===== config.mk =====
export PLATFORM = asap7
export DESIGN_NAME = fetch_queue_flat
export DESIGN_NICKNAME = d
export VERILOG_FILES = /design/src/rtl/fetch_queue_if.sv /design/src/rtl/fetch_queue.sv /design/src/flat_wrapper.sv
export SDC_FILE = /design/constraint.sdc
export NUM_CORES = 1
export LEC_CHECK = 0
export ABC_AREA = 0
export ABC_CLOCK_PERIOD_IN_PS = 540
export BUFFER_PORTS_ARGS = -buffer_cell BUFx2_ASAP7_75t_R
export CAP_MARGIN = 20
export CORE_ASPECT_RATIO = 1.75
export CORE_MARGIN = 2
export CORE_UTILIZATION = 40
export CORNER = TC
export DETAILED_ROUTE_END_ITERATION = 8
export SYNTH_ARGS = -nofsm -noshare
export SYNTH_HDL_FRONTEND = slang
export SYNTH_SLANG_ARGS = --single-unit

===== constraint.sdc =====
# times in ps, capacitances in fF
create_clock -name i_Clk -period 540 [get_ports i_Clk]
set_input_delay 108 -clock i_Clk [delete_from_list [all_inputs] [get_ports i_Clk]]
set_output_delay 108 -clock i_Clk [all_outputs]
set_load 2 [all_outputs]

===== src/rtl/fetch_queue_if.sv =====
// Fetch-queue bus: push side from IF, pop side toward ID, pipeline control and status.
//   slave  : queue side (takes i_* signals, drives o_* signals)
//   master : environment side (drives i_* signals, observes o_* signals)
interface fetch_queue_if #(
  parameter int unsigned ADDR_W = 32,
  parameter int unsigned DATA_W = 32,
  parameter int unsigned DEPTH  = 4
);
  localparam int unsigned CNT_W = $clog2(DEPTH) + 1;

  logic              i_push_valid;
  logic [ADDR_W-1:0] i_push_pc;
  logic [DATA_W-1:0] i_push_inst;
  logic              o_push_ready;
  logic              o_pop_valid;
  logic [ADDR_W-1:0] o_pc_addr;
  logic [DATA_W-1:0] o_inst_data;
  logic              i_pop_ready;
  logic [1:0]        i_hold_flag;
  logic [CNT_W-1:0]  o_count;
  logic              o_drop;

  modport slave (
    input  i_push_valid, i_push_pc, i_push_inst, i_pop_ready, i_hold_flag,
    output o_push_ready, o_pop_valid, o_pc_addr, o_inst_data, o_count, o_drop
  );

  modport master (
    output i_push_valid, i_push_pc, i_push_inst, i_pop_ready, i_hold_flag,
    input  o_push_ready, o_pop_valid, o_pc_addr, o_inst_data, o_count, o_drop
  );
endinterface


===== src/rtl/fetch_queue.sv =====
// Fetch queue between IF and ID: DEPTH-entry circular buffer of {pc, inst}
// with hold/flush pipeline control and a sticky overflow flag.
// Ports:
//   i_Clk   : clock, all state changes on the rising edge
//   i_reset : synchronous active-low reset
//   bus     : fetch_queue_if.slave (push handshake, pop handshake,
//             i_hold_flag 00 run / 01 hold / 1x flush, o_count, o_drop)
// Every output is a flop; the head entry is precomputed for the next cycle.
module fetch_queue #(
  parameter int unsigned              ADDR_W   = 32,
  parameter int unsigned              DATA_W   = 32,
  parameter int unsigned              DEPTH    = 4,
  parameter logic [DATA_W-1:0]        NOP_WORD = DATA_W'(32'h0000_0013)
) (
  input  logic          i_Clk,
  input  logic          i_reset,
  fetch_queue_if.slave  bus
);
  localparam int unsigned PTR_W = $clog2(DEPTH);
  localparam int unsigned CNT_W = $clog2(DEPTH) + 1;

  // Storage (not reset; stale contents are never exposed)
  logic [ADDR_W-1:0] r_mem_pc   [DEPTH];
  logic [DATA_W-1:0] r_mem_inst [DEPTH];

  logic [PTR_W-1:0]  r_wr_ptr;
  logic [PTR_W-1:0]  r_rd_ptr;
  logic [CNT_W-1:0]  r_count;
  logic              r_push_ready;
  logic              r_pop_valid;
  logic [ADDR_W-1:0] r_pc_addr;
  logic [DATA_W-1:0] r_inst_data;
  logic              r_drop;

  logic              w_flush;
  logic              w_run;
  logic              w_push;
  logic              w_pop;
  logic [PTR_W-1:0]  w_wr_next;
  logic [PTR_W-1:0]  w_rd_next;
  logic [CNT_W-1:0]  w_count_next;
  logic              w_drop_next;
  logic [ADDR_W-1:0] w_pc_next;
  logic [DATA_W-1:0] w_inst_next;

  // Next-state computation for pointers, count, flags and head outputs
  always_comb begin
    w_flush      = bus.i_hold_flag[1];
    w_run        = (bus.i_hold_flag == 2'b00);
    w_push       = bus.i_push_valid & r_push_ready & ~w_flush;
    w_pop        = r_pop_valid & bus.i_pop_ready & w_run;
    w_wr_next    = w_push ? r_wr_ptr + PTR_W'(1) : r_wr_ptr;
    w_rd_next    = w_pop  ? r_rd_ptr + PTR_W'(1) : r_rd_ptr;
    w_count_next = r_count + CNT_W'(w_push) - CNT_W'(w_pop);
    w_drop_next  = r_drop | (bus.i_push_valid & ~r_push_ready & ~w_flush);
    if (w_flush) begin
      w_wr_next    = '0;
      w_rd_next    = '0;
      w_count_next = '0;
    end

    w_pc_next   = '0;
    w_inst_next = NOP_WORD;
    if (w_count_next != '0) begin
      // The new head is the entry being written this cycle only when the
      // queue would otherwise be empty; a push never targets a full queue.
      if (w_push && (r_wr_ptr == w_rd_next)) begin
        w_pc_next   = bus.i_push_pc;
        w_inst_next = bus.i_push_inst;
      end else begin
        w_pc_next   = r_mem_pc[w_rd_next];
        w_inst_next = r_mem_inst[w_rd_next];
      end
    end
  end

  // Control and output registers
  always_ff @(posedge i_Clk) begin
    if (!i_reset) begin
      r_wr_ptr     <= '0;
      r_rd_ptr     <= '0;
      r_count      <= '0;
      r_push_ready <= 1'b1;
      r_pop_valid  <= 1'b0;
      r_pc_addr    <= '0;
      r_inst_data  <= NOP_WORD;
      r_drop       <= 1'b0;
    end else begin
      r_wr_ptr     <= w_wr_next;
      r_rd_ptr     <= w_rd_next;
      r_count      <= w_count_next;
      r_push_ready <= (w_count_next < CNT_W'(DEPTH));
      r_pop_valid  <= (w_count_next != '0);
      r_pc_addr    <= w_pc_next;
      r_inst_data  <= w_inst_next;
      r_drop       <= w_drop_next;
    end
  end

  // Entry write; gated by reset so a push in a reset cycle has no effect
  always_ff @(posedge i_Clk) begin
    if (i_reset && w_push) begin
      r_mem_pc[r_wr_ptr]   <= bus.i_push_pc;
      r_mem_inst[r_wr_ptr] <= bus.i_push_inst;
    end
  end

  assign bus.o_push_ready = r_push_ready;
  assign bus.o_pop_valid  = r_pop_valid;
  assign bus.o_pc_addr    = r_pc_addr;
  assign bus.o_inst_data  = r_inst_data;
  assign bus.o_count      = r_count;
  assign bus.o_drop       = r_drop;
endmodule

===== src/flat_wrapper.sv =====
// flat-port wrapper written by rule: the top's interface ports become plain ports
module fetch_queue_flat 
#(
  parameter int unsigned              ADDR_W   = 32,
  parameter int unsigned              DATA_W   = 32,
  parameter int unsigned              DEPTH    = 4,
  parameter logic [DATA_W-1:0]        NOP_WORD = DATA_W'(32'h0000_0013)
)
  (i_Clk, i_reset, bus_i_push_valid, bus_i_push_pc, bus_i_push_inst, bus_i_pop_ready, bus_i_hold_flag, bus_o_push_ready, bus_o_pop_valid, bus_o_pc_addr, bus_o_inst_data, bus_o_count, bus_o_drop);
  fetch_queue_if #(.ADDR_W(ADDR_W), .DATA_W(DATA_W), .DEPTH(DEPTH)) bus_i ();
  input  logic i_Clk;
  input  logic i_reset;
  input wire logic [$bits(bus_i.i_push_valid)-1:0] bus_i_push_valid;
  input wire logic [$bits(bus_i.i_push_pc)-1:0] bus_i_push_pc;
  input wire logic [$bits(bus_i.i_push_inst)-1:0] bus_i_push_inst;
  input wire logic [$bits(bus_i.i_pop_ready)-1:0] bus_i_pop_ready;
  input wire logic [$bits(bus_i.i_hold_flag)-1:0] bus_i_hold_flag;
  output wire logic [$bits(bus_i.o_push_ready)-1:0] bus_o_push_ready;
  output wire logic [$bits(bus_i.o_pop_valid)-1:0] bus_o_pop_valid;
  output wire logic [$bits(bus_i.o_pc_addr)-1:0] bus_o_pc_addr;
  output wire logic [$bits(bus_i.o_inst_data)-1:0] bus_o_inst_data;
  output wire logic [$bits(bus_i.o_count)-1:0] bus_o_count;
  output wire logic [$bits(bus_i.o_drop)-1:0] bus_o_drop;
  assign bus_i.i_push_valid = bus_i_push_valid;
  assign bus_i.i_push_pc = bus_i_push_pc;
  assign bus_i.i_push_inst = bus_i_push_inst;
  assign bus_i.i_pop_ready = bus_i_pop_ready;
  assign bus_i.i_hold_flag = bus_i_hold_flag;
  assign bus_o_push_ready = bus_i.o_push_ready;
  assign bus_o_pop_valid = bus_i.o_pop_valid;
  assign bus_o_pc_addr = bus_i.o_pc_addr;
  assign bus_o_inst_data = bus_i.o_inst_data;
  assign bus_o_count = bus_i.o_count;
  assign bus_o_drop = bus_i.o_drop;
  fetch_queue #(.ADDR_W(ADDR_W), .DATA_W(DATA_W), .DEPTH(DEPTH), .NOP_WORD(NOP_WORD)) u_core (.i_Clk(i_Clk), .i_reset(i_reset), .bus(bus_i));
endmodule

==> out/summary.log, run 1 <==
INFO  drt            drc=0
INFO  cts            postCtsSetupBuffers=0
INFO  drt            routed_wl=4.59mm
INFO  synthesis      synth.avg_cell_area=0.122µm²
INFO  power_and_ir_drop switchingPower=0.417mW
INFO  synthesis      post-synth-top-area-cell=DFFHQNx1_ASAP7_75t_R
INFO  synthesis      post-synth-top-count-cell=DFFHQNx1_ASAP7_75t_R
INFO  cts            cts_tree=done
INFO  timing         timing.hold.ws=47.6ps
INFO  setup_path     worstPathMaxFanout=26
INFO  synthesis      async_reset_ff_frac=0
INFO  synthesis      post_synth_main_area_contributors=DFFHQNx1_ASAP7_75t_R (46%), NOR2x1_ASAP7_75t_R (11%), AO21x1_ASAP7_75t_R (11%)
INFO  synthesis      synth_seq_cells=330
INFO  global_route   number_of_global_route_vias_before_repair=12900
INFO  power_and_ir_drop power.share.switching=0.244
INFO  timing         fin_tns_setup=0ps
INFO  cts            cts-root-buf=BUFx8_ASAP7_75t_R
INFO  placement      preCtsSetupSlack=31.1ps
INFO  power_and_ir_drop p_seq_frac=0.531
INFO  synthesis      seq_area_frac_synth=0.456
INFO  setup_path     timing_worst_setup_path_type=register to register
INFO  cells_and_area layout-drive-gt1-share=0.228
INFO  cts            clock_sinks=330
INFO  timing         max_slew.worst_pin.slew=180ps
INFO  drt            drt_iter0_drcs=358
INFO  power_and_ir_drop clock_power_share=0.283
INFO  die            floorplan.rows=111
INFO  die            core-area=518µm²
INFO  placement      globalplace.congestion=0.536
INFO  timing         skew=6.57ps
INFO  power_and_ir_drop power_report.internal_total=1.29mW
INFO  timing         final_critical_path_setup_slack=82.5ps
INFO  cts            postCtsHoldBufs=0
INFO  die            initial_utilization=0.407
INFO  placement      placed_cell_area=220µm²
INFO  cells_and_area cell_count_final_fillers_out=2010
INFO  drt            route.detailed.vias_per_inst=6.96
INFO  setup_path     critical_path_required=616ps
INFO  synthesis      mappedNetlistArea=211µm²
INFO  drt            routed_wire_length_per_instance=2.29µm
INFO  drt            detailroute.wirelength.m3=2.23mm
INFO  drt            ant_nets=0
INFO  cts            cts_inserted_buffers=17
INFO  outcome        run_status=finished, final reports clean
INFO  setup_path     critical_path.startpoint_type=register
INFO  cts            insertion_delay_of_the_later_clocked_pin_in_the_worst_skew_pair=85ps
INFO  global_route   grt-ovfl-total=0
INFO  min_path       worstHoldPathType=input pin to register
INFO  timing         post-route-period-util=0.847
INFO  run            maxCapViolCount=0
INFO  setup_path     worstSetupEndpointType=register
INFO  cts            cts.clk_slew.worst_paths=18ps
INFO  placement      buffer_ports.inserted=139
INFO  global_route   first_pass_grt_wire_length=6.96mm
INFO  cells_and_area antenna_cells_inserted=0
INFO  power_and_ir_drop pwr_density_cell=7550mW/mm²
INFO  power_and_ir_drop cellLeakagePower=202nW
INFO  drt            m4_wirelength=381µm
INFO  cts            h-tree-depth=1
INFO  timing         worst_slew_margin_rel=0.437
INFO  cts            number_of_buffers_on_the_longest_clock_path=3
INFO  synthesis      synth_cells=1726
INFO  cts            postCtsResizedCells=0
INFO  drt            detailedRoute.firstPassIterationCount=4
INFO  power_and_ir_drop worst_ir_drop_vdd=2.63mV
INFO  timing         final_period_minus_worst_setup_slack=458ps
INFO  synthesis      mappedNetlistNets=1797
INFO  timing         timing.final.max_slew_violations=0
INFO  die            die-width=21.4µm
INFO  placement      placedCellCount=1983
INFO  drt            route.layer.m2.wl=1.84mm
INFO  cells_and_area nets=1851
INFO  drt            route.vias.total=14000
INFO  timing         fmax=2.19GHz
INFO  synthesis      yosys.area.top_type_share=0.456
INFO  timing         grt_setup_unrepaired=false
INFO  synthesis      yosysWarnings=1
INFO  die            floorplan.io_pins=140
INFO  cells_and_area area_growth_syn_to_layout=7.30%
INFO  global_route   grt_start_max_net_pins=85
INFO  synthesis      ys.flop_type=DFFHQNx1_ASAP7_75t_R
INFO  power_and_ir_drop comb_power_share=0.187
INFO  timing         report.final.setup_viol=0
INFO  placement      dp_hpwl=2.77mm
INFO  die            die-area=734µm²
INFO  die            die-height=34.4µm
INFO  setup_path     cp_data_arrival_time=533ps
INFO  synthesis      synth_cell_type_count=30
INFO  timing         hold_violations=0
INFO  synthesis      synth_common_cells=DFFHQNx1_ASAP7_75t_R (330), INVx1_ASAP7_75t_R (320), NOR2x1_ASAP7_75t_R (264)
INFO  cells_and_area finalInstanceArea=226µm²
INFO  global_route   grt_use_total=0.0726
-- registers in the layout, summed over array words and instances (netlist names) --
register and cells:
u_core.bus.o_count 3, u_core.bus.o_drop 1, u_core.bus.o_inst_data 32, u_core.bus.o_pc_addr 32
u_core.bus.o_pop_valid 1, u_core.bus.o_push_ready 1, u_core.r_mem_inst 128, u_core.r_mem_pc 128
u_core.r_rd_ptr 2, u_core.r_wr_ptr 2
-- cell usage in the layout (no fill, tap or decap), types with 3 or more instances in the layout --
master / count
BUFx2_ASAP7_75t_R: 141
OA211x2_ASAP7_75t_R: 182
OA221x2_ASAP7_75t_R: 3
NOR2x1_ASAP7_75t_R: 264
OR3x1_ASAP7_75t_R: 185
INVx1_ASAP7_75t_R: 320
OR2x2_ASAP7_75t_R: 6
BUFx4f_ASAP7_75t_R: 3
AND3x1_ASAP7_75t_R: 7
AO21x1_ASAP7_75t_R: 262
BUFx3_ASAP7_75t_R: 13
DFFHQNx1_ASAP7_75t_R: 330
AND2x2_ASAP7_75t_R: 12
BUFx8_ASAP7_75t_R: 3
BUFx6f_ASAP7_75t_R: 12
XNOR2x2_ASAP7_75t_R: 4
OAI21x1_ASAP7_75t_R: 5
OA21x2_ASAP7_75t_R: 4
BUFx16f_ASAP7_75t_R: 14
-- cell families after synthesis --
family,count (synthesis),synth area share
adders and majority gates,1,0.000968
and+or+nand+nor,479,0.200
buffers and inverters,450,0.117
xor gates and xnor gates,5,0.00387
AOI/OAI and AO/OA,461,0.222
DFF,330,0.456
-- layout make-up --
class	count	area (µm²)
Clock buffer	24	6.15
Clock inverter	3	0.496
Fill cell	2640	291
Inverter	321	14.1
Multi-Input combinational cell	946	90.0
Sequential cell	330	96.2
Tap cell	222	6.47
Timing Repair Buffer	164	13.0
-- stage by stage --
| stage | util | power [mW] |
|---|---|---|
| after CTS | 0.437 | 1.72 |
| after global placement | 0.424 | 1.25 |
| after detailed placement | 0.424 | 1.25 |
| after floorplan | - | 1.21 |
| after global routing | 0.437 | 1.76 |
| final | 0.437 | 1.71 |
-- metal layers --
metal / global-route usage / part of all wire
M2: 0.164 / 0.40
M3: 0.152 / 0.49
M4: 0.0175 / 0.083
M5: 0.0177 / 0.031
M6: 0 / 0
M7: 0 / 0
-- path summary, 6_finish.rpt --
| kind | start | to | slack [ps] | cells past startpoint |
|---|---|---|---|---|
| worst min-delay path | bus_i_push_pc[4] | u_core.r_mem_pc[3][4]$_DFFE_PP_ | 48 | 2 |
| worst max-delay path | u_core.bus.o_pop_valid$_SDFF_PN0_ | u_core.bus.o_inst_data[23]$_SDFF_PN0_ | 82 | 11 |
| worst max register to register | u_core.bus.o_pop_valid$_SDFF_PN0_ | u_core.bus.o_inst_data[23]$_SDFF_PN0_ | 82 | 11 |
| worst min register to register | u_core.bus.o_drop$_SDFF_PN0_ | u_core.bus.o_drop$_SDFF_PN0_ | 69 | 2 |
-- power groups by stage --
stage / combinational, mW / clock (mW) / sequential [mW]
6_report: 0.319 / 0.483 / 0.907
5_1_grt: 0.338 / 0.509 / 0.910
4_1_cts: 0.320 / 0.491 / 0.909
3_5_place_dp: 0.318 / 0 / 0.933
3_3_place_gp: 0.316 / 0 / 0.933
2_1_floorplan: 0.278 / 0 / 0.929
-- critical path, cell delays in order (launching register included) --
cell and delay [ps]:
DFFHQNx1_ASAP7_75t_R 60, OR2x2_ASAP7_75t_R 32, OR3x1_ASAP7_75t_R 35, XNOR2x2_ASAP7_75t_R 35, AND4x1_ASAP7_75t_R 39, FAx1_ASAP7_75t_R 24, XNOR2x2_ASAP7_75t_R 34, XNOR2x2_ASAP7_75t_R 35
OR2x2_ASAP7_75t_R 23, OA21x2_ASAP7_75t_R 27, BUFx3_ASAP7_75t_R 34, OA211x2_ASAP7_75t_R 55
Note: power is estimated with default switching activity, not from simulation.
==> run 2, diff against run 1 <==
--- a/config.mk
+++ b/config.mk
@@ -6,7 +6,7 @@
 export NUM_CORES = 1
 export LEC_CHECK = 0
 export ABC_AREA = 0
-export ABC_CLOCK_PERIOD_IN_PS = 540
+export ABC_CLOCK_PERIOD_IN_PS = 470
 export BUFFER_PORTS_ARGS = -buffer_cell BUFx2_ASAP7_75t_R
 export CAP_MARGIN = 20
 export CORE_ASPECT_RATIO = 1.75
==> constraint.sdc (replaced) <==
# times in ps, capacitances in fF
create_clock -name i_Clk -period 470 [get_ports i_Clk]
set_input_delay 94 -clock i_Clk [delete_from_list [all_inputs] [get_ports i_Clk]]
set_output_delay 94 -clock i_Clk [all_outputs]
set_load 2 [all_outputs]
==> run 2 against run 1 <==
Effect of this change: clock skew rose by 2.2 ps; utilization rose by 0.26 points; final cell count rose by 0.35%; total power rose by 16%; worst hold slack got worse by 14 ps; sequential cell count did not move; die area did not move; wire length rose by 1.6%; register-to-register slack got worse by 55 ps; sequential share of layout area fell by 0.25 points; largest cell class unchanged.
==> out/summary.log, run 2 (synthesized netlist as in run 1, its figures left out) <==
INFO  cts            cts-root-buf=BUFx8_ASAP7_75t_R [unchanged]
INFO  placement      globalplace.congestion=0.526 [was 0.536]
INFO  setup_path     worst_r2r_startpoint=u_core.bus.o_pop_valid$_SDFF_PN0_ [unchanged]
INFO  cts            cts.clk_slew.worst_paths=19ps [was 18 ps]
INFO  global_route   grt_start_max_net_pins=85 [unchanged]
INFO  min_path       hold_path_startpoint=bus_i_push_inst[3] [was bus_i_push_pc[4]]
INFO  drt            routed_wire_length_per_instance=2.31µm [was 2.29 µm]
INFO  setup_path     worstPathMaxFanout=15 [was 26]
INFO  cts            postCtsSetupBuffers=0 [unchanged]
INFO  timing         post-route-period-util=0.941 [was 0.847]
INFO  cells_and_area seqCellArea=96.2µm² [unchanged]
INFO  drt            detailedRoute.firstPassIterationCount=5 [was 4]
INFO  die            core-area=518µm² [unchanged]
INFO  die            initial_utilization=0.407 [unchanged]
INFO  cells_and_area finalInstanceArea=228µm² [was 226 µm²]
INFO  timing         max_slew.worst_pin.slew=152ps [was 180 ps]
INFO  power_and_ir_drop pwr_density_cell=8690mW/mm² [was 7550 mW/mm²]
INFO  die            die-area=734µm² [unchanged]
INFO  drt            drt_iter0_drcs=402 [was 358]
INFO  timing         report.final.setup_viol=0 [unchanged]
INFO  placement      preCtsSetupSlack=-12.4ps [was 31.1 ps]
INFO  cts            insertion_delay_of_the_later_clocked_pin_in_the_worst_skew_pair=87ps [was 85 ps]
INFO  cells_and_area layout_common_cells=DFFHQNx1_ASAP7_75t_R (330), INVx1_ASAP7_75t_R (320), NOR2x1_ASAP7_75t_R (264) [unchanged]
INFO  cells_and_area mostFrequentLayoutCell=DFFHQNx1_ASAP7_75t_R [unchanged]
INFO  die            die-height=34.4µm [unchanged]
INFO  setup_path     critical_path.startpoint_type=register [unchanged]
INFO  global_route   grt-ovfl-total=0 [unchanged]
INFO  drt            routed_wl=4.67mm [was 4.59 mm]
INFO  placement      placedCellCount=1991 [was 1983]
INFO  outcome        run_status=finished, final reports clean [unchanged]
INFO  global_route   first_pass_grt_wire_length=7.08mm [was 6.96 mm]
INFO  timing         fin_tns_setup=0ps [unchanged]
INFO  drt            ant_nets=0 [unchanged]
INFO  timing         skew=8.75ps [was 6.57 ps]
INFO  min_path       worstHoldPathCells=2 [unchanged]
INFO  timing         grt_setup_unrepaired=false [unchanged]
INFO  global_route   gr_m4_demand_resource=0.0194 [was 0.0175]
INFO  drt            route.detailed.vias_per_inst=7.03 [was 6.96]
INFO  setup_path     critical_path_required=546ps [was 616 ps]
INFO  drt            drc=0 [unchanged]
INFO  setup_path     worstSetupEndpointType=register [unchanged]
INFO  cts            cts_inserted_buffers=17 [unchanged]
INFO  cells_and_area antenna_cells_inserted=0 [unchanged]
INFO  timing         fmax=2.26GHz [was 2.19 GHz]
INFO  setup_path     cp_data_arrival_time=518ps [was 533 ps]
INFO  global_route   number_of_global_route_vias_before_repair=12800 [was 12900]
INFO  setup_path     ff2ff_path_depth=11 [unchanged]
INFO  timing         final_critical_path_setup_slack=27.9ps [was 82.5 ps]
INFO  cts            postCtsResizedCells=0 [unchanged]
INFO  setup_path     crit-reg2reg-capture=u_core.bus.o_pc_addr[7]$_SDFF_PN0_ [was u_core.bus.o_inst_data[23]$_SDFF_PN0_]
INFO  min_path       timing.hold.worst_endpoint=u_core.r_mem_inst[2][3]$_DFFE_PP_ [was u_core.r_mem_pc[3][4]$_DFFE_PP_]
INFO  placement      dp_hpwl=2.78mm [was 2.77 mm]
INFO  die            floorplan.io_pins=140 [unchanged]
INFO  cells_and_area layout.filler_cells=2604 [was 2640]
INFO  cells_and_area cell_count_final_fillers_out=2017 [was 2010]
INFO  min_path       worstHoldPathType=input pin to register [unchanged]
INFO  timing         hold_violations=0 [unchanged]
INFO  cts            h-tree-depth=1 [unchanged]
INFO  cells_and_area layout-drive-gt1-share=0.231 [was 0.228]
INFO  power_and_ir_drop worst_ir_drop_vdd=3.11mV [was 2.63 mV]
INFO  power_and_ir_drop cellLeakagePower=205nW [was 202 nW]
INFO  cts            clock_sinks=330 [unchanged]
INFO  cts            number_of_buffers_on_the_longest_clock_path=3 [unchanged]
INFO  die            floorplan.rows=111 [unchanged]
INFO  timing         worst_slew_margin_rel=0.525 [was 0.437]
INFO  placement      placed_cell_area=221µm² [was 220 µm²]
INFO  cells_and_area multi_input_area=90.0µm² [unchanged]
INFO  global_route   m2_usage=0.171 [was 0.164]
INFO  cts            cts_tree=done [unchanged]
INFO  global_route   globalRoute.busiestLayer=M2 [unchanged]
INFO  run            maxCapViolCount=0 [unchanged]
INFO  timing         final_period_minus_worst_setup_slack=442ps [was 458 ps]
INFO  global_route   grt_use_total=0.0744 [was 0.0726]
INFO  cells_and_area largest_registers=u_core.r_mem_inst x128, u_core.r_mem_pc x128 [unchanged]
INFO  drt            route.vias.total=14200 [was 14000]
INFO  setup_path     timing_worst_setup_path_type=register to register [unchanged]
INFO  cells_and_area nets=1859 [was 1851]
INFO  setup_path     r2r_slack=28ps [was 82 ps]
INFO  timing         timing.final.max_slew_violations=0 [unchanged]
INFO  placement      buffer_ports.inserted=139 [unchanged]
INFO  global_route   globalRoutem3Util=0.153 [was 0.152]
INFO  cells_and_area area_growth_syn_to_layout=7.93% [was 7.30%]
INFO  cts            postCtsHoldBufs=0 [unchanged]
INFO  die            die-width=21.4µm [unchanged]
## run 2: changes by cell type in the layout (fill, tap and decap cells not counted)
cell | before | now
BUFx6f_ASAP7_75t_R | 12 | 16
INVx3_ASAP7_75t_R | 1 | 0
BUFx10_ASAP7_75t_R | 1 | 5
CKINVDCx5p33_ASAP7_75t_R | 1 | 0
BUFx2_ASAP7_75t_R | 141 | 144
BUFx4f_ASAP7_75t_R | 3 | 1
BUFx24_ASAP7_75t_R | 1 | 2
INVx5_ASAP7_75t_R | 1 | 0
## run 2: worst max path at each step
stage | start | endpoint | slack (ps)
6_report | u_core.bus.o_pop_valid$_SDFF_PN0_ | u_core.bus.o_pc_addr[7]$_SDFF_PN0_ | 28
5_1_grt | u_core.bus.o_pop_valid$_SDFF_PN0_ | u_core.bus.o_pc_addr[9]$_SDFF_PN0_ | 20
4_1_cts | u_core.bus.o_pop_valid$_SDFF_PN0_ | u_core.bus.o_pc_addr[5]$_SDFF_PN0_ | 28
3_5_place_dp | bus_i_hold_flag[0] | u_core.bus.o_pc_addr[8]$_SDFF_PN0_ | -12
3_3_place_gp | bus_i_hold_flag[0] | u_core.bus.o_pc_addr[7]$_SDFF_PN0_ | -13
2_1_floorplan | bus_i_hold_flag[0] | u_core.bus.o_pc_addr[24]$_SDFF_PN0_ | 16
## run 2: layout make-up
cell class | instances | share of cell area
Inverter | 321 | 0.0617
Multi-Input combinational cell | 946 | 0.395
Sequential cell | 330 | 0.423
Tap cell | 222 | 0.0284
Timing Repair Buffer | 172 | 0.0633
Clock buffer | 26 | 0.0289
## run 2: report_power, final
group / leakage (nW) / switching, mW / internal [mW]
clock network: 10.1 / 0.273 / 0.293
registers: 72.7 / 0.0616 / 0.982
logic: 123 / 0.140 / 0.229
total: 205 / 0.475 / 1.50
## run 2: critical path: stages (launching register included)
cell	delay [ps]
DFFHQNx1_ASAP7_75t_R	60
OR2x2_ASAP7_75t_R	30
OR3x1_ASAP7_75t_R	37
XNOR2x2_ASAP7_75t_R	34
AND4x1_ASAP7_75t_R	38
FAx1_ASAP7_75t_R	23
XNOR2x2_ASAP7_75t_R	35
XNOR2x2_ASAP7_75t_R	36
OR2x2_ASAP7_75t_R	23
OA21x2_ASAP7_75t_R	39
BUFx6f_ASAP7_75t_R	32
OA211x2_ASAP7_75t_R	39
## run 2: routing by layer
layer	wire [µm]	vias to the layer above
M7	0	-
M6	0	0
M5	135	0
M4	403	90
M3	2250	675
M2	1880	7705
M1	-	5711
## run 2: through the flow
step / total power [mW] / util / hold WS (ps)
after global routing: 2.03 / 0.440 / 25.2
after floorplan: 1.39 / - / 69.5
after global placement: 1.44 / 0.427 / 68.3
after detailed placement: 1.44 / 0.427 / 68.3
after CTS: 1.99 / 0.440 / 29.5
final: 1.98 / 0.440 / 33.2
==> run 3, diff against run 2 <==
--- a/config.mk
+++ b/config.mk
@@ -14,6 +14,7 @@
 export CORE_UTILIZATION = 40
 export CORNER = TC
 export DETAILED_ROUTE_END_ITERATION = 8
+export GPL_TIMING_DRIVEN = 0
 export SYNTH_ARGS = -nofsm -noshare
 export SYNTH_HDL_FRONTEND = slang
 export SYNTH_SLANG_ARGS = --single-unit
==> run 3 against run 2 <==
Effect of this change: clock power is 6.5% higher; sequential share of layout area fell by 1.4 points; critical path depth increased by 1; non-clock buffer count rose by 97; global-route usage is 0.74 points higher; clock skew increased by 1.5 ps; first-iteration DRC count is 5.2% lower; critical endpoint is now u_core.bus.o_inst_data[18]$_SDFF_PN0_; largest cell class unchanged.
==> out/summary.log, run 3 (synthesized netlist as in run 1, its figures left out) <==
INFO  outcome        run_status=finished, final reports clean [unchanged]
INFO  drt            ant_nets=0 [unchanged]
INFO  drt            detailroute.wirelength.m3=2.65mm [was 2.25 mm]
INFO  setup_path     critPathMostFrequentCell=XNOR2x2_ASAP7_75t_R [unchanged]
INFO  global_route   number_of_global_route_vias_before_repair=13600 [was 12800]
INFO  drt            routed_wl=5.13mm [was 4.67 mm]
INFO  drt            drt_iter0_drcs=381 [was 402]
INFO  cells_and_area layout-drive-gt1-share=0.272 [was 0.231]
INFO  setup_path     cp_data_arrival_time=539ps [was 518 ps]
INFO  power_and_ir_drop worst_ir_drop_vdd=3.24mV [was 3.11 mV]
INFO  setup_path     critical_path_required=550ps [was 546 ps]
INFO  cts            number_of_buffers_on_the_longest_clock_path=3 [unchanged]
INFO  cts            cts_inserted_buffers=18 [was 17]
INFO  power_and_ir_drop power.share.switching=0.248 [was 0.240]
INFO  drt            detailedRoute.firstPassIterationCount=4 [was 5]
INFO  power_and_ir_drop fin_total_pwr=2.02mW [was 1.98 mW]
INFO  power_and_ir_drop pwr_density_cell=8580mW/mm² [was 8690 mW/mm²]
INFO  timing         grt_setup_unrepaired=false [unchanged]
INFO  timing         report.final.setup_viol=0 [unchanged]
INFO  timing         timing.final.max_slew_violations=0 [unchanged]
INFO  timing         final_critical_path_setup_slack=10.4ps [was 27.9 ps]
INFO  cells_and_area layout_common_cells=DFFHQNx1_ASAP7_75t_R (330), INVx1_ASAP7_75t_R (320), NOR2x1_ASAP7_75t_R (264) [unchanged]
INFO  min_path       hold_path_startpoint=bus_i_push_pc[10] [was bus_i_push_inst[3]]
INFO  setup_path     worstPathMaxFanout=10 [was 15]
INFO  setup_path     buf_inv_on_cp=2 [was 1]
INFO  drt            m4_wirelength=362µm [was 403 µm]
INFO  power_and_ir_drop comb_power_share=0.186 [was 0.187]
INFO  drt            routed_wire_length_per_instance=2.42µm [was 2.31 µm]
INFO  global_route   grt-ovfl-total=0 [unchanged]
INFO  power_and_ir_drop cellLeakagePower=218nW [was 205 nW]
INFO  cells_and_area finalInstanceArea=236µm² [was 228 µm²]
INFO  setup_path     critical-path-top-delay-family=simple AND/OR/NAND/NOR gates [unchanged]
INFO  setup_path     worstSetupEndpointType=register [unchanged]
INFO  drt            route.layer.m2.wl=1.96mm [was 1.88 mm]
INFO  setup_path     timing_worst_setup_path_type=register to register [unchanged]
INFO  run            maxCapViolCount=0 [unchanged]
INFO  global_route   grt_use_total=0.0818 [was 0.0744]
INFO  drt            drc=0 [unchanged]
INFO  cts            cts-root-buf=BUFx8_ASAP7_75t_R [unchanged]
INFO  timing         fin_tns_setup=0ps [unchanged]
INFO  timing         skew=10.2ps [was 8.75 ps]
INFO  timing         post-route-period-util=0.978 [was 0.941]
INFO  cells_and_area antenna_cells_inserted=0 [unchanged]
INFO  setup_path     timing.critical_path.slowest_cell_delay=62ps [was 60 ps]
INFO  cts            h-tree-depth=1 [unchanged]
INFO  setup_path     critPathLaunch=u_core.bus.o_pop_valid$_SDFF_PN0_ [unchanged]
INFO  drt            route.detailed.vias_per_inst=6.87 [was 7.03]
INFO  placement      buffer_ports.inserted=139 [unchanged]
INFO  placement      dp_hpwl=3.76mm [was 2.78 mm]
INFO  global_route   first_pass_grt_wire_length=7.68mm [was 7.08 mm]
INFO  timing         final_period_minus_worst_setup_slack=460ps [was 442 ps]
INFO  die            die-area=734µm² [unchanged]
INFO  cells_and_area area_growth_syn_to_layout=11.7% [was 7.93%]
INFO  timing         fmax=2.18GHz [was 2.26 GHz]
INFO  cts            clock_sinks=330 [unchanged]
INFO  placement      globalplace.congestion=0.553 [was 0.526]
INFO  cts            insertion_delay_of_the_later_clocked_pin_in_the_worst_skew_pair=91ps [was 87 ps]
INFO  cells_and_area largest_registers=u_core.r_mem_inst x128, u_core.r_mem_pc x128 [unchanged]
INFO  min_path       worstHoldPathType=input pin to register [unchanged]
INFO  setup_path     path_cells=OR2x2 > OR3x1 > XNOR2x2 > AND4x1 > FAx1 > XNOR2x2 > XNOR2x2 > OR2x2 > OA21x2 > BUFx4f > BUFx4f > OA211x2 [was OR2x2 > OR3x1 > XNOR2x2 > AND4x1 > FAx1 > XNOR2x2 > XNOR2x2 > OR2x2 > OA21x2 > BUFx6f > OA211x2]
INFO  power_and_ir_drop clock_power_share=0.298 [was 0.286]
INFO  die            floorplan.io_pins=140 [unchanged]
INFO  power_and_ir_drop power_report.internal_total=1.52mW [was 1.50 mW]
INFO  cells_and_area mostFrequentLayoutCell=DFFHQNx1_ASAP7_75t_R [unchanged]
INFO  timing         timing.hold.ws=25.5ps [was 33.2 ps]
INFO  die            initial_utilization=0.407 [unchanged]
INFO  timing         hold_violations=0 [unchanged]
INFO  cts            cts.clk_slew.worst_paths=26ps [was 19 ps]
INFO  die            core-area=518µm² [unchanged]
INFO  drt            route.vias.total=14600 [was 14200]
INFO  cells_and_area nets=1957 [was 1859]
INFO  placement      preCtsSetupSlack=-44.4ps [was -12.4 ps]
INFO  placement      placed_cell_area=228µm² [was 221 µm²]
INFO  global_route   grt_start_max_net_pins=27 [was 85]
INFO  timing         worst_slew_margin_rel=0.674 [was 0.525]
INFO  power_and_ir_drop p_seq_frac=0.516 [was 0.527]
INFO  setup_path     critical_path.startpoint_type=register [unchanged]
INFO  die            floorplan.rows=111 [unchanged]
INFO  setup_path     worst_r2r_startpoint=u_core.bus.o_pop_valid$_SDFF_PN0_ [unchanged]
INFO  die            die-height=34.4µm [unchanged]
INFO  die            die-width=21.4µm [unchanged]
INFO  cells_and_area layout.filler_cells=2707 [was 2604]
INFO  power_and_ir_drop switchingPower=0.501mW [was 0.475 mW]
INFO  timing         max_slew.worst_pin.slew=104ps [was 152 ps]
INFO  setup_path     timing.critical_path.slowest_stage_cell=DFFHQNx1_ASAP7_75t_R [unchanged]
INFO  cts            cts_tree=done [unchanged]
==> run 3: cell types whose count changed in the layout (fill, tap and decap cells not counted), moves of 3 or more <==
cell                delta
BUFx10_ASAP7_75t_R     -3
BUFx3_ASAP7_75t_R     +11
BUFx2_ASAP7_75t_R     +87
BUFx4f_ASAP7_75t_R     +5
==> run 3: worst register-to-register path: stages, from the launching register on <==
cell and delay, ps:
DFFHQNx1_ASAP7_75t_R 62, OR2x2_ASAP7_75t_R 33, OR3x1_ASAP7_75t_R 35, XNOR2x2_ASAP7_75t_R 35, AND4x1_ASAP7_75t_R 39, FAx1_ASAP7_75t_R 24, XNOR2x2_ASAP7_75t_R 34, XNOR2x2_ASAP7_75t_R 35
OR2x2_ASAP7_75t_R 23, OA21x2_ASAP7_75t_R 27, BUFx4f_ASAP7_75t_R 28, BUFx4f_ASAP7_75t_R 35, OA211x2_ASAP7_75t_R 38
==> run 3: per-stage QoR <==
step | instances | util
after floorplan | 1726 | -
after global placement | 2087 | 0.439
after detailed placement | 2087 | 0.439
after CTS | 2120 | 0.455
after global routing | 2120 | 0.455
final | 2120 | 0.455
==> run 3: final cells by class <==
class | count | area, µm² | area share
inverter | 321 | 14.1 | 0.0597
clock inverter | 4 | 0.875 | 0.00371
buffer | 129 | 11.0 | 0.0465
tap | 222 | 6.47 | 0.0275
timing repair buffer | 140 | 10.2 | 0.0434
sequential | 330 | 96.2 | 0.408
clock buffer | 28 | 6.82 | 0.0290
multi-input combinational | 946 | 90.0 | 0.382
==> run 3: power by group through the flow <==
| stage | Sequential, mW | Combinational [mW] | Clock (mW) |
|---|---|---|---|
| final | 1.04 | 0.375 | 0.603 |
| after detailed placement | 1.07 | 0.372 | 0 |
| after floorplan | 1.07 | 0.319 | 0 |
| after global placement | 1.07 | 0.370 | 0 |
| after global routing | 1.05 | 0.396 | 0.633 |
| after CTS | 1.04 | 0.375 | 0.609 |
==> run 3: timing repair <==
item / in CTS / in global routing
endpoints found under the setup margin: 39 / 45
resized for setup: 2 / 8
hold buffers: 0 / 0
setup buffers: 1 / 0
pin swaps: 0 / 0
==> run 3: worst paths after layout <==
path | cells after the start | to | slack (ps)
worst max-delay path | 12 | u_core.bus.o_inst_data[18]$_SDFF_PN0_ | 10
worst min-delay path | 2 | u_core.r_mem_pc[1][10]$_DFFE_PP_ | 25
worst max register to register | 12 | u_core.bus.o_inst_data[18]$_SDFF_PN0_ | 10
worst min register to register | 2 | u_core.bus.o_drop$_SDFF_PN0_ | 69
==> run 3: per-layer routing <==
metal	GRT usage	part of all wire
M6	0	0
M2	0.176	0.38
M3	0.181	0.52
M4	0.0165	0.071
M7	0	0
M5	0.0198	0.031
